--- src/rtl/instr_mem_loader.sv ---
// instr_mem_loader
//   Instruction-side responder for the 8-bit CPU. Holds a 2**ADDR_W x DATA_W
//   instruction RAM filled through a byte-wide valid/ready load port. It
//   answers the CPU's PC combinationally. It also sequences the CPU's life:
//   the CPU is held in reset while loading, released to run, and halted at
//   program end.
//
//   Optional feature macro: LOAD_CHECKSUM_EN adds load_sum, which is the
//   running sum (mod 2**DATA_W) of the accepted load beats.
//
// Ports
//   clk          in   single clock, all state on rising edge
//   RST          in   synchronous active-high reset
//   load_start   in   pulse: enter LOAD, clear write pointer
//   load_valid   in   load beat valid
//   load_data    in   load beat byte
//   load_ready   out  RAM can accept a beat (LOAD and not full)
//   load_done    in   pulse: close program, start CPU
//   run_start    in   pulse: rerun stored program from IDLE/HALT
//   pc_in        in   CPU program counter
//   instruction  out  mem[pc_in] while running inside the program, else NOP_INSTR
//   cpu_rst      out  registered reset to CPU, low only in RUN
//   prog_len     out  bytes in stored program, 0..2**ADDR_W
//   halted       out  registered, high in HALT
//   state        out  IDLE=0, LOAD=1, RUN=2, HALT=3
//   load_sum     out  (LOAD_CHECKSUM_EN only) checksum of accepted beats
module instr_mem_loader #(
  parameter int          ADDR_W    = 8,
  parameter int          DATA_W    = 8,
  parameter logic [7:0]  NOP_INSTR = 8'h00
) (
  input  logic              clk,
  input  logic              RST,
  input  logic              load_start,
  input  logic              load_valid,
  input  logic [DATA_W-1:0] load_data,
  output logic              load_ready,
  input  logic              load_done,
  input  logic              run_start,
  input  logic [ADDR_W-1:0] pc_in,
  output logic [DATA_W-1:0] instruction,
  output logic              cpu_rst,
  output logic [ADDR_W:0]   prog_len,
  output logic              halted,
`ifdef LOAD_CHECKSUM_EN
  output logic [DATA_W-1:0] load_sum,
`endif
  output logic [1:0]        state
);

  typedef enum logic [1:0] {
    S_IDLE = 2'd0,
    S_LOAD = 2'd1,
    S_RUN  = 2'd2,
    S_HALT = 2'd3
  } state_e;

  state_e            state_q, state_d;
  // The write pointer doubles as the program length. After every accepted
  // beat, prog_len equals wr_ptr + 1, which is the new wr_ptr. Both are
  // cleared together. The MSB set means 2**ADDR_W bytes are held (full).
  logic [ADDR_W:0]   wr_ptr_q, wr_ptr_d;
  logic              cpu_rst_q, halted_q;
  logic              accept;
  logic              in_prog;

  logic [DATA_W-1:0] mem [2**ADDR_W];

  assign load_ready = (state_q == S_LOAD) && !wr_ptr_q[ADDR_W];
  // A restart in the same cycle wins over a beat, so that beat is dropped.
  assign accept     = load_ready && load_valid && !load_start;

  // The compare is ADDR_W+1 bits wide. A PC that wraps can never fall
  // outside a full program, and prog_len=0 never matches.
  assign in_prog     = ({1'b0, pc_in} < wr_ptr_q);
  assign instruction = (state_q == S_RUN && in_prog) ? mem[pc_in] : NOP_INSTR[DATA_W-1:0];

  assign prog_len = wr_ptr_q;
  assign cpu_rst  = cpu_rst_q;
  assign halted   = halted_q;
  assign state    = state_q;

  always_comb begin
    state_d  = state_q;
    wr_ptr_d = wr_ptr_q;
    if (accept) wr_ptr_d = wr_ptr_q + 1'b1;
    unique case (state_q)
      S_IDLE: begin
        if (load_start)     state_d = S_LOAD;
        else if (run_start) state_d = S_RUN;
      end
      S_LOAD: begin
        if (load_done) state_d = S_RUN;
      end
      S_RUN: begin
        if (!in_prog) state_d = S_HALT;
      end
      S_HALT: begin
        if (run_start) state_d = S_RUN;
      end
      default: state_d = S_IDLE;
    endcase
    // load_start outranks load_done and run_start from any state.
    if (load_start) begin
      state_d  = S_LOAD;
      wr_ptr_d = '0;
    end
  end

  always_ff @(posedge clk) begin
    if (RST) begin
      state_q   <= S_IDLE;
      wr_ptr_q  <= '0;
      cpu_rst_q <= 1'b1;
      halted_q  <= 1'b0;
    end else begin
      state_q   <= state_d;
      wr_ptr_q  <= wr_ptr_d;
      // These are registered from the next state, so cpu_rst drops in the
      // first cycle that state shows RUN.
      cpu_rst_q <= (state_d != S_RUN);
      halted_q  <= (state_d == S_HALT);
    end
  end

  // The RAM is not reset. A cleared prog_len makes its contents invalid.
  always_ff @(posedge clk) begin
    if (!RST && accept) mem[wr_ptr_q[ADDR_W-1:0]] <= load_data;
  end

`ifdef LOAD_CHECKSUM_EN
  logic [DATA_W-1:0] sum_q, sum_d;

  always_comb begin
    sum_d = sum_q;
    if (load_start)  sum_d = '0;
    else if (accept) sum_d = sum_q + load_data;
  end

  always_ff @(posedge clk) begin
    if (RST) sum_q <= '0;
    else     sum_q <= sum_d;
  end

  assign load_sum = sum_q;
`endif

endmodule

--- config.mk ---
export PLATFORM = asap7
export DESIGN_NAME = instr_mem_loader
export DESIGN_NICKNAME = d
export VERILOG_FILES = /design/src/rtl/instr_mem_loader.sv
export SDC_FILE = /design/constraint.sdc
export NUM_CORES = 2
export LEC_CHECK = 0
export BUFFER_PORTS_ARGS = -buffer_cell BUFx4_ASAP7_75t_R
export CORE_MARGIN = 1
export CORE_UTILIZATION = 30
export CORNER = WC
export DETAILED_ROUTE_END_ITERATION = 7
export PLACE_DENSITY = 0.45
export SYNTH_ARGS = -nofsm -noshare
export SYNTH_HDL_FRONTEND = slang
export SYNTH_SLANG_ARGS = --single-unit
--- constraint.sdc ---
# times in ps, capacitances in fF
create_clock -name clk -period 880 [get_ports clk]
set_input_delay 176 -clock clk [delete_from_list [all_inputs] [get_ports clk]]
set_output_delay 176 -clock clk [all_outputs]
set_load 1 [all_outputs]
--- asap7_excerpts/config.mk ---
# From asap7/config.mk (excerpt)
# The design's config.mk overrides what is set with ?=.
export DONT_USE_CELLS          = *x1p*_ASAP7* *xp*_ASAP7*
export DONT_USE_CELLS          += SDF* ICG*
export IO_PLACER_H             ?= M4
export IO_PLACER_V             ?= M5
export MIN_ROUTING_LAYER       ?= M2
export MIN_CLK_ROUTING_LAYER   ?= M4
export MAX_ROUTING_LAYER       ?= M7
--- asap7_excerpts/tech.lef ---
# From asap7/lef/asap7_tech_1x_201209.lef (excerpt)
LAYER M1
  TYPE ROUTING ;
  DIRECTION VERTICAL ;
  PITCH 0.036 ;
  WIDTH 0.018 ;
END M1
LAYER M2
  TYPE ROUTING ;
  DIRECTION HORIZONTAL ;
  WIDTH 0.018 ;
  PITCH 0.045 0.036 ;
END M2
LAYER M3
  TYPE ROUTING ;
  DIRECTION VERTICAL ;
  PITCH 0.036 ;
  WIDTH 0.018 ;
END M3
LAYER M4
  TYPE ROUTING ;
  DIRECTION HORIZONTAL ;
  PITCH 0.048 ;
  WIDTH 0.024 ;
END M4
LAYER M5
  TYPE ROUTING ;
  DIRECTION VERTICAL ;
  PITCH 0.048 ;
  WIDTH 0.024 ;
END M5
LAYER M6
  TYPE ROUTING ;
  DIRECTION HORIZONTAL ;
  PITCH 0.064 ;
  WIDTH 0.032 ;
END M6
LAYER M7
  TYPE ROUTING ;
  DIRECTION VERTICAL ;
  PITCH 0.064 ;
  WIDTH 0.032 ;
  TYPE ROUTING ;
  DIRECTION VERTICAL ;
END M7
# From asap7/lef/asap7sc7p5t_28_R_1x_220121a.lef (excerpt)
SITE asap7sc7p5t
  CLASS CORE ;
  SIZE 0.054 BY 0.270 ;
END asap7sc7p5t
--- asap7_excerpts/setRC.tcl ---
# From asap7/setRC.tcl (excerpt)
# kohm/um and fF/um, for estimates until the routed wires are extracted.
set_layer_rc -layer M2 -resistance 4.62311E-02 -capacitance 1.84542E-01
set_layer_rc -layer M3 -resistance 3.63251E-02 -capacitance 1.53955E-01
set_layer_rc -layer M4 -resistance 2.03083E-02 -capacitance 1.89434E-01
set_layer_rc -layer M5 -resistance 1.93005E-02 -capacitance 1.71593E-01
set_layer_rc -layer M6 -resistance 1.18619E-02 -capacitance 1.76146E-01
set_layer_rc -layer M7 -resistance 1.25311E-02 -capacitance 1.47030E-01
set_wire_rc -signal -resistance 3.23151E-02 -capacitance 1.73323E-01
set_wire_rc -clock -resistance 5.13971E-02 -capacitance 1.44549E-01
--- asap7_excerpts/cells.lib ---
/* An excerpt, not the whole library; the values are those that the flow read. Cells: for some kinds
   of gate, the type with the most total area after synthesis. Some cells of the worst setup path
   after synthesis are included. Delay tables are given for some arcs of that path, cut to the rows
   and columns near its slews and loads. Of an arc's conditions, only those that set its delay on
   the path are kept. Further tables are examples, with their first few index points only. All files
   have the units and conditions of the first. Other cells, attributes and tables are omitted. */
/* asap7/lib/NLDM/asap7sc7p5t_AO_RVT_SS_nldm_211120.lib.gz */
library (asap7sc7p5t_AO_RVT_SS_nldm_211120) {
  delay_model : table_lookup;
  capacitive_load_unit (1,ff);
  leakage_power_unit : "1pW";
  time_unit : "1ps";
  voltage_unit : "1V";
  input_threshold_pct_fall : 50;
  input_threshold_pct_rise : 50;
  nom_temperature : 100;
  nom_voltage : 0.63;
  output_threshold_pct_fall : 50;
  output_threshold_pct_rise : 50;
  slew_lower_threshold_pct_fall : 10;
  slew_lower_threshold_pct_rise : 10;
  slew_upper_threshold_pct_fall : 90;
  slew_upper_threshold_pct_rise : 90;
  operating_conditions (PVT_0P63V_100C) {
    process : 1;
    temperature : 100;
    voltage : 0.63;
  }
  lu_table_template (delay_template_7x7_x1) {
    variable_1 : input_net_transition;
    variable_2 : total_output_net_capacitance;
  }
  cell (AO21x1_ASAP7_75t_R) {
    area : 0.08748;
    leakage_power () {
      value : 1595.57;
    }
    pin (Y) {
      direction : output;
      function : "(A1 * A2) + (B)";
    }
    pin (A1) {
      direction : input;
      capacitance : 0.514506;
    }
    pin (A2) {
      direction : input;
      capacitance : 0.528252;
    }
    pin (B) {
      direction : input;
      capacitance : 0.529141;
    }
  }
  cell (AO221x1_ASAP7_75t_R) {
    area : 0.1458;
    pin (Y) {
      direction : output;
      function : "(A1 * A2) + (B1 * B2) + (C)";
      timing () {
        related_pin : "B2";
        timing_sense : positive_unate;
        timing_type : combinational;
        when : "(A1 * !A2 * B1 * !C)";
        cell_fall (delay_template_7x7_x1) {
          index_1 ("20, 40, 80");
          index_2 ("0.72, 1.44, 2.88");
          values ( \
            "45.54, 51.0851, 60.1481", \
            "51.1972, 56.6679, 65.7959", \
            "60.9836, 66.6007, 75.6949" \
          );
        }
      }
    }
    pin (A1) {
      direction : input;
      capacitance : 0.437155;
    }
    pin (A2) {
      direction : input;
      capacitance : 0.404668;
    }
    pin (B1) {
      direction : input;
      capacitance : 0.483656;
    }
    pin (B2) {
      direction : input;
      capacitance : 0.451061;
    }
    pin (C) {
      direction : input;
      capacitance : 0.447895;
    }
  }
}
/* asap7/lib/NLDM/asap7sc7p5t_INVBUF_RVT_SS_nldm_220122.lib.gz */
library (asap7sc7p5t_INVBUF_RVT_SS_nldm_211120) {
  lu_table_template (delay_template_7x7_x1) {
    variable_1 : input_net_transition;
    variable_2 : total_output_net_capacitance;
  }
  cell (BUFx3_ASAP7_75t_R) {
    area : 0.08748;
    pin (Y) {
      direction : output;
      function : "A";
      timing () {
        related_pin : "A";
        timing_sense : positive_unate;
        timing_type : combinational;
        cell_rise (delay_template_7x7_x1) {
          index_1 ("5, 10, 20");
          index_2 ("1.44, 2.88, 5.76");
          values ( \
            "21.6123, 25.3873, 32.0785", \
            "23.3848, 27.1437, 33.8478", \
            "27.1431, 30.8771, 37.5719" \
          );
        }
      }
    }
    pin (A) {
      direction : input;
      capacitance : 0.587707;
    }
  }
  cell (INVx2_ASAP7_75t_R) {
    area : 0.05832;
    pin (Y) {
      direction : output;
      function : "!A";
      timing () {
        related_pin : "A";
        timing_sense : negative_unate;
        timing_type : combinational;
        cell_fall (delay_template_7x7_x1) {
          index_1 ("20, 40, 80");
          index_2 ("1.44, 2.88");
          values ( \
            "12.669, 16.7959", \
            "17.0873, 22.8326", \
            "23.0666, 31.2309" \
          );
        }
      }
    }
    pin (A) {
      direction : input;
      capacitance : 1.10936;
    }
  }
}
/* asap7/lib/NLDM/asap7sc7p5t_OA_RVT_SS_nldm_211120.lib.gz */
library (asap7sc7p5t_OA_RVT_SS_nldm_211120) {
  lu_table_template (delay_template_7x7_x1) {
    variable_1 : input_net_transition;
    variable_2 : total_output_net_capacitance;
  }
  cell (OA21x2_ASAP7_75t_R) {
    area : 0.10206;
    leakage_power () {
      value : 2495.68;
    }
    pin (Y) {
      direction : output;
      function : "(A1 * B) + (A2 * B)";
    }
    pin (A1) {
      direction : input;
      capacitance : 0.513005;
    }
    pin (A2) {
      direction : input;
      capacitance : 0.542924;
    }
    pin (B) {
      direction : input;
      capacitance : 0.531608;
    }
  }
  cell (OA221x2_ASAP7_75t_R) {
    area : 0.23328;
    pin (Y) {
      direction : output;
      function : "(A1 * B1 * C) + (A1 * B2 * C) + (A2 * B1 * C) + (A2 * B2 * C)";
      timing () {
        related_pin : "A2";
        timing_sense : positive_unate;
        timing_type : combinational;
        when : "(!A1 * B1 * B2 * C)";
        cell_fall (delay_template_7x7_x1) {
          index_1 ("20, 40, 80");
          index_2 ("1.44, 2.88, 5.76");
          values ( \
            "58.2502, 64.2673, 73.8087", \
            "64.0444, 70.0457, 79.602", \
            "77.1189, 83.0914, 92.5817" \
          );
        }
      }
    }
    pin (A1) {
      direction : input;
      capacitance : 0.803396;
    }
    pin (A2) {
      direction : input;
      capacitance : 0.862698;
    }
    pin (B1) {
      direction : input;
      capacitance : 0.78509;
    }
    pin (B2) {
      direction : input;
      capacitance : 0.84716;
    }
    pin (C) {
      direction : input;
      capacitance : 0.839372;
    }
  }
}
/* asap7/lib/NLDM/asap7sc7p5t_SEQ_RVT_SS_nldm_220123.lib */
library (asap7sc7p5t_SEQ_RVT_SS_nldm_220123) {
  power_lut_template (passive_power_template_7x1) {
    variable_1 : input_transition_time;
  }
  cell (DFFHQNx1_ASAP7_75t_R) {
    area : 0.2916;
    leakage_power () {
      value : 3148.24;
    }
    pin (QN) {
      direction : output;
      function : "IQN";
    }
    pin (CLK) {
      direction : input;
      capacitance : 0.446638;
      internal_power () {
        when : "(!D * !QN)";
        fall_power (passive_power_template_7x1) {
          index_1 ("5, 10");
          values ( \
            "0.451302, 0.449199" \
          );
        }
      }
    }
    pin (D) {
      direction : input;
      capacitance : 0.524726;
    }
    ff (IQN,IQNN) {
      clocked_on : "CLK";
      next_state : "!D";
    }
  }
}
/* asap7/lib/NLDM/asap7sc7p5t_SIMPLE_RVT_SS_nldm_211120.lib.gz */
library (asap7sc7p5t_SIMPLE_RVT_SS_nldm_211120) {
  lu_table_template (delay_template_7x7_x1) {
    variable_1 : input_net_transition;
    variable_2 : total_output_net_capacitance;
  }
  cell (AND2x2_ASAP7_75t_R) {
    area : 0.08748;
    pin (Y) {
      direction : output;
      function : "(A * B)";
      timing () {
        related_pin : "A";
        timing_sense : positive_unate;
        timing_type : combinational;
        cell_fall (delay_template_7x7_x1) {
          index_1 ("10, 20, 40");
          index_2 ("2.88, 5.76");
          values ( \
            "36.1011, 44.1189", \
            "39.6551, 47.6741", \
            "47.0452, 55.0957" \
          );
        }
      }
    }
    pin (A) {
      direction : input;
      capacitance : 0.447496;
    }
    pin (B) {
      direction : input;
      capacitance : 0.490388;
    }
  }
  cell (NAND2x1_ASAP7_75t_R) {
    area : 0.08748;
    leakage_power () {
      value : 1019.9;
    }
    pin (Y) {
      direction : output;
      function : "(!A) + (!B)";
    }
    pin (A) {
      direction : input;
      capacitance : 0.924899;
    }
    pin (B) {
      direction : input;
      capacitance : 0.924444;
    }
  }
}
# Word-level counts from Yosys, hierarchy flattened

Memories as Yosys holds them, arrays and structs flattened.
Cells that the tools add are included.

Register bits: 13
Bits in writable memories: 2048
Input port bits: 22
Output and inout port bits: 22
Logic and storage cells: 31
Memories: 1

Add/sub/neg operators: 1
Magnitude comparators: 1
Eq/ne operators: 5
Multiplexer cells: 8
Reductions and logical operators: 11

Memory list:

| memory | words | bits a word | rd ports | clocked after Yosys merged registers in | write ports | line | text |
|---|---|---|---|---|---|---|---|
| mem    | 256   | 8           | 1        | 0                                       | 1           | 67   | `logic [DATA_W-1:0] mem [2**ADDR_W];` |

Operators with widths:

| cell                  | count |
|---|---|
| $add A9 B1 Y9 const B | 1 |
| $lt A8 B9 Y1          | 1 |
| $mux W2               | 4 |
| $mux W8               | 1 |
| $eq A2 B2 Y1 const B  | 3 |
| $pmux W2 S3           | 1 |
| $logic_and A1 B1 Y1   | 5 |
| $reduce_or A2 Y1      | 2 |
| $logic_not A1 Y1      | 3 |
| $eq A2 B1 Y1 const B  | 1 |
| $logic_not A2 Y1      | 1 |
| $mux W1               | 2 |
| $ne A2 B2 Y1 const B  | 1 |

# Longest topological paths before layout

Depth in word-level cells: 7
Gate-level depth with buffers: 10
Depth with buffers taken out: 6

# Worst setup path before layout

Ideal clock, no wire load.

Path type: input port to output port
Start: input pc_in[2]
End: output instruction[0]
Arrival time: 575.9 ps
Slack: 128.1 ps
Stages: 9
Buffers on the path: 3
Cell sequence: BUFx3 -> INVx2 -> AND2x2 -> BUFx2 -> BUFx2 -> AO221x1 -> OA221x2 -> OA33x2 -> AO33x2

Cells in the longest elaborated chain, start to end: 3
Elaborated cells on any way between the ends: 4

RTL lines:

| what                                                                    | line | text |
|---|---|---|
| start, declared                                                         | 40   | `input logic [ADDR_W-1:0] pc_in,` |
| parallel branches: the longest is 2 deep, another holds $mem_v2 Z256 W8 | --   |  |
| $mux W8 *                                                               | 76   | `assign instruction = (state_q == S_RUN && in_prog) ? mem[pc_in] : NOP_INSTR[DATA_W-1:0];` |
| end, declared                                                           | 41   | `output logic [DATA_W-1:0] instruction,` |

Every way passes the cells marked *.

# Worst setup path after layout

Start: input pc_in[0]
End: output instruction[5]

The elaborated chain is that of the path after synthesis.

# The excerpt's cells in the synthesized netlist

Cells by type:

| library cell                  | count | area of all instances (µm²) |
|---|---|---|
| DFFHQNx1                      | 2061  | 600.988 |
| AO21x1                        | 1502  | 131.395 |
| NAND2x1                       | 1414  | 123.697 |
| OA21x2                        | 1090  | 111.245 |
| AO221x1                       | 256   | 37.325 |
| OA221x2                       | 128   | 29.860 |
| BUFx3                         | 169   | 14.784 |
| AND2x2                        | 148   | 12.947 |
| INVx2                         | 4     | 0.233 |
| types not in the excerpt (32) | 4164  | 362.328 |
| all cells                     | 10936 | 1424.801 |

# Slew, load and delay along the worst setup path after synthesis

Ideal clock, no wire load.

Path type: input port to output port
Input arrival: 176.0 ps

Arc by arc:

| library cell | arc     | edges        | input slew (ps) | output load (fF) | arc delay (ps) |
|---|---|---|---|---|---|
| BUFx3        | A -> Y  | rise -> rise | 0.0             | 4.91             | 28.3 |
| INVx2        | A -> Y  | rise -> fall | 29.5            | 1.33             | 14.4 |
| AND2x2       | A -> Y  | fall -> fall | 14.0            | 4.56             | 42.2 |
| BUFx2        | A -> Y  | fall -> fall | 30.3            | 4.86             | 46.6 |
| BUFx2        | A -> Y  | fall -> fall | 31.4            | 4.45             | 45.9 |
| AO221x1      | B2 -> Y | fall -> fall | 29.4            | 0.85             | 49.2 |
| OA221x2      | A2 -> Y | fall -> fall | 20.5            | 0.50             | 54.5 |
| OA33x2       | A3 -> Y | fall -> fall | 16.7            | 0.49             | 58.6 |
| AO33x2       | B1 -> Y | fall -> fall | 21.7            | 1.00             | 60.1 |

Arrival time: 575.9 ps
Required time: 704.0 ps
Slack: 128.1 ps

==> reports/metrics.cfg <==
[grt]
grtUsagem4 = 0.0239
grtUsagem2 = 0.244
top_usage_layer = M2
grt_pass1_wl_um = 58900
grt_max_degree = 63
grt_pass1_vias = 84400
m3_usage = 0.192
track_usage = 0.0972
grt_overflow = 0

[timing]
final.setup.worst_slack_ps = -69.9
max_freq_ghz = 1.05
rsz0062_at_grt = yes
fin_worst_skew_ps = 18.0
setup_tns_ps = -493
relSlewSlack = 0.119
tightest_slew_ps = 282
period_share = 1.08
final-setup-viol-count = 8
finalCriticalPeriod_ps = 950
maxSlewViolCount = 0
hold_violations = 0
holdWs_ps = 58.7

[worst_hold_path]
min_delay_path_depth = 3
min_path_type = input port to flop
min_to = state[0]
hp-start = RST

[setup_path]
r2r_slack_ps = 141
r2r-start = state[1]
critPathArrivalTime_ps = 774
path_class = input port to output pin
cp-start-kind = input port
reg2reg_depth = 9
critPathCaptureType = output pin
cp.required_ps = 704
crit_fanout = 16
worstReg2RegEnd = mem[10][4]

[final_layout]
drive_gt1_frac = 0.282
syn_to_final_growth_pct = 5.30
nNetsFinal = 10600
nFillCells = 20700
final_cells = 11400
num_antenna_cells = 0

[power]
ir_drop_v = 0.00168
power_density_mw_per_mm2 = 3180
power.static_leakage_nw = 19600

[synthesis]
synthDistinctLibCells = 41
synth-main-ff-cell = DFFHQNx1
syn_inst = 10900
yosysSeqAreaShare = 0.422
synth_warnings = 1
async_flop_share = 0
avgSynthCellArea_um2 = 0.130
syn_area_mm2 = 0.00142
syn-num-nets = 11000
ys_ff_latch = 2061

[drt]
post-route-drc-count = 0
num_vias = 99700
drt_iter0_markers = 2367
drt-pass1-iter-count = 6
avgRoutedWirePerCell_um = 3.73
wl_um = 42700
viasPerCell = 8.72
ant_nets = 0

[placement]
dp.cells = 11200
place_ws_ps = -135
routabilityCongestion = 0.580
place.detailed.hpwl_um = 27900
port_buffers = 43

[floorplan]
start_util = 0.302
core_area_mm2 = 0.00472
dieArea_mm2 = 0.00503
boundaryPins = 44
die_h_um = 70.9
die_x_um = 70.9
rows = 254

[run_status]
violations = setup timing
outcome = complete, but fails checks

[clock_tree]
tritoncts = done
htree_levels = 4
cts_root_buf = BUFx16f
clock_latency_ps = 168
path_clk_slew_ps = 21
cts_sinks = 2061
clock_path_buffers = 4
cts_buffers = 135

[job]
max_cap_violations = 0

## layout by cell type (no fill, tap or decap), types with 32 or more instances in the layout
master | netlist | layout
OR2x2 | 335 | 335
INVx1 | 618 | 615
BUFx2 | 816 | 197
OA221x2 | 128 | 128
BUFx3 | 169 | 66
BUFx24 | 0 | 125
AND2x2 | 148 | 147
AOI211x1 | 99 | 99
AND3x1 | 612 | 612
OA21x2 | 1090 | 1090
OAI21x1 | 233 | 233
BUFx5 | 0 | 63
DFFHQNx1 | 2061 | 2061
OA211x2 | 415 | 415
BUFx4f | 40 | 46
AO21x1 | 1502 | 1502
OA33x2 | 32 | 32
BUFx6f | 24 | 157
AO221x1 | 256 | 256
NAND2x1 | 1414 | 1414
NOR2x1 | 842 | 842
## per-stage QoR
stage               utilization  instance area, um^2  total power [mW]
global placement          0.300                 1420              2.64
detailed placement        0.300                 1420              2.64
floorplan                     -                 1420              2.54
global route              0.318                 1500              4.87
finish                    0.318                 1500              4.77
CTS                       0.317                 1500              4.79
## logic make-up after synthesis
logic type	Yosys count	synth area share
AOI/OAI and AO/OA	3769	0.287
xor gates and xnor gates	2	0.000225
adders and majority gates	2	0.000184
buffers and inverters	1674	0.0774
DFF	2061	0.422
and+or+nand+nor	3428	0.213
## power breakdown
group / internal (mW) / switching (mW)
Clock: 1.36 / 0.836
Sequential: 2.19 / 0.00255
Combinational: 0.147 / 0.218
Total: 3.70 / 1.06
## flip-flops by register name, indices dropped and copies added, names as in the netlist
signal / cells
state: 2
cpu_rst: 1
mem: 2048
prog_len: 9
halted: 1
## worst max-delay path, stage by stage
cell and delay (ps):
BUFx16f 27, BUFx12f 42, INVx8 14, BUFx12f 28
BUFx12f 46, AO21x1 31, AOI211x1 38, OA221x2 87
OA33x2 88, AO33x2 95, BUFx6f 38
## layout make-up
class,count,area (um^2),area share
Multi-Input combinational cell,7201,714,0.476
Tap cell,764,22.3,0.0148
Sequential cell,2061,601,0.401
Clock inverter,26,3.27,0.00218
Clock buffer,205,68.0,0.0454
Timing Repair Buffer,550,64.5,0.0430
Inverter,623,27.6,0.0184
## synth_stat cells (4+ instances only)
master | instances | area (um^2)
DFFHQNx1 | 2061 | 601
NOR2x1 | 842 | 73.7
BUFx3 | 169 | 14.8
OA211x2 | 415 | 48.4
AND2x4 | 25 | 3.65
AND2x2 | 148 | 12.9
OR4x1 | 8 | 0.816
BUFx4f | 40 | 4.67
BUFx6f | 24 | 3.50
INVx2 | 4 | 0.233
AND4x1 | 6 | 0.612
NAND2x1 | 1414 | 124
OAI21x1 | 233 | 27.2
AO33x2 | 8 | 1.17
OR2x2 | 335 | 29.3
INVx1 | 618 | 27.0
AND3x1 | 612 | 53.5
OA21x2 | 1090 | 111
OA221x2 | 128 | 29.9
OR3x1 | 6 | 0.525
NAND2x2 | 21 | 3.06
AOI211x1 | 99 | 17.3
OA33x2 | 32 | 4.67
AO21x1 | 1502 | 131
AO221x1 | 256 | 37.3
BUFx2 | 816 | 59.5
## worst max path at each step
stage | startpoint | to | slack [ps] | cells past startpoint
floorplan | pc_in[2] | instruction[0] | 128 | 9
global placement | pc_in[0] | instruction[3] | -141 | 10
detailed placement | pc_in[0] | instruction[3] | -135 | 10
CTS | pc_in[0] | instruction[4] | -59 | 14
global route | pc_in[0] | instruction[6] | -73 | 13
finish | pc_in[0] | instruction[5] | -70 | 11
## layer usage
metal,up-vias,wire length (um)
M7,-,25
M6,4,149
M5,18,685
M4,409,3660
M3,5275,20000
M2,57600,18200
M1,36300,-
## repair_timing
item                                    4_1_cts  5_1_grt
cloned                                        3        5
pin swaps                                    24       31
endpoints found under the setup margin        8        8
setup buffers                                24       12
resized for setup                            85       53
hold buffers                                  0        0
endpoints found under the hold margin         0        0
Power figures use the tool's default switching activity.
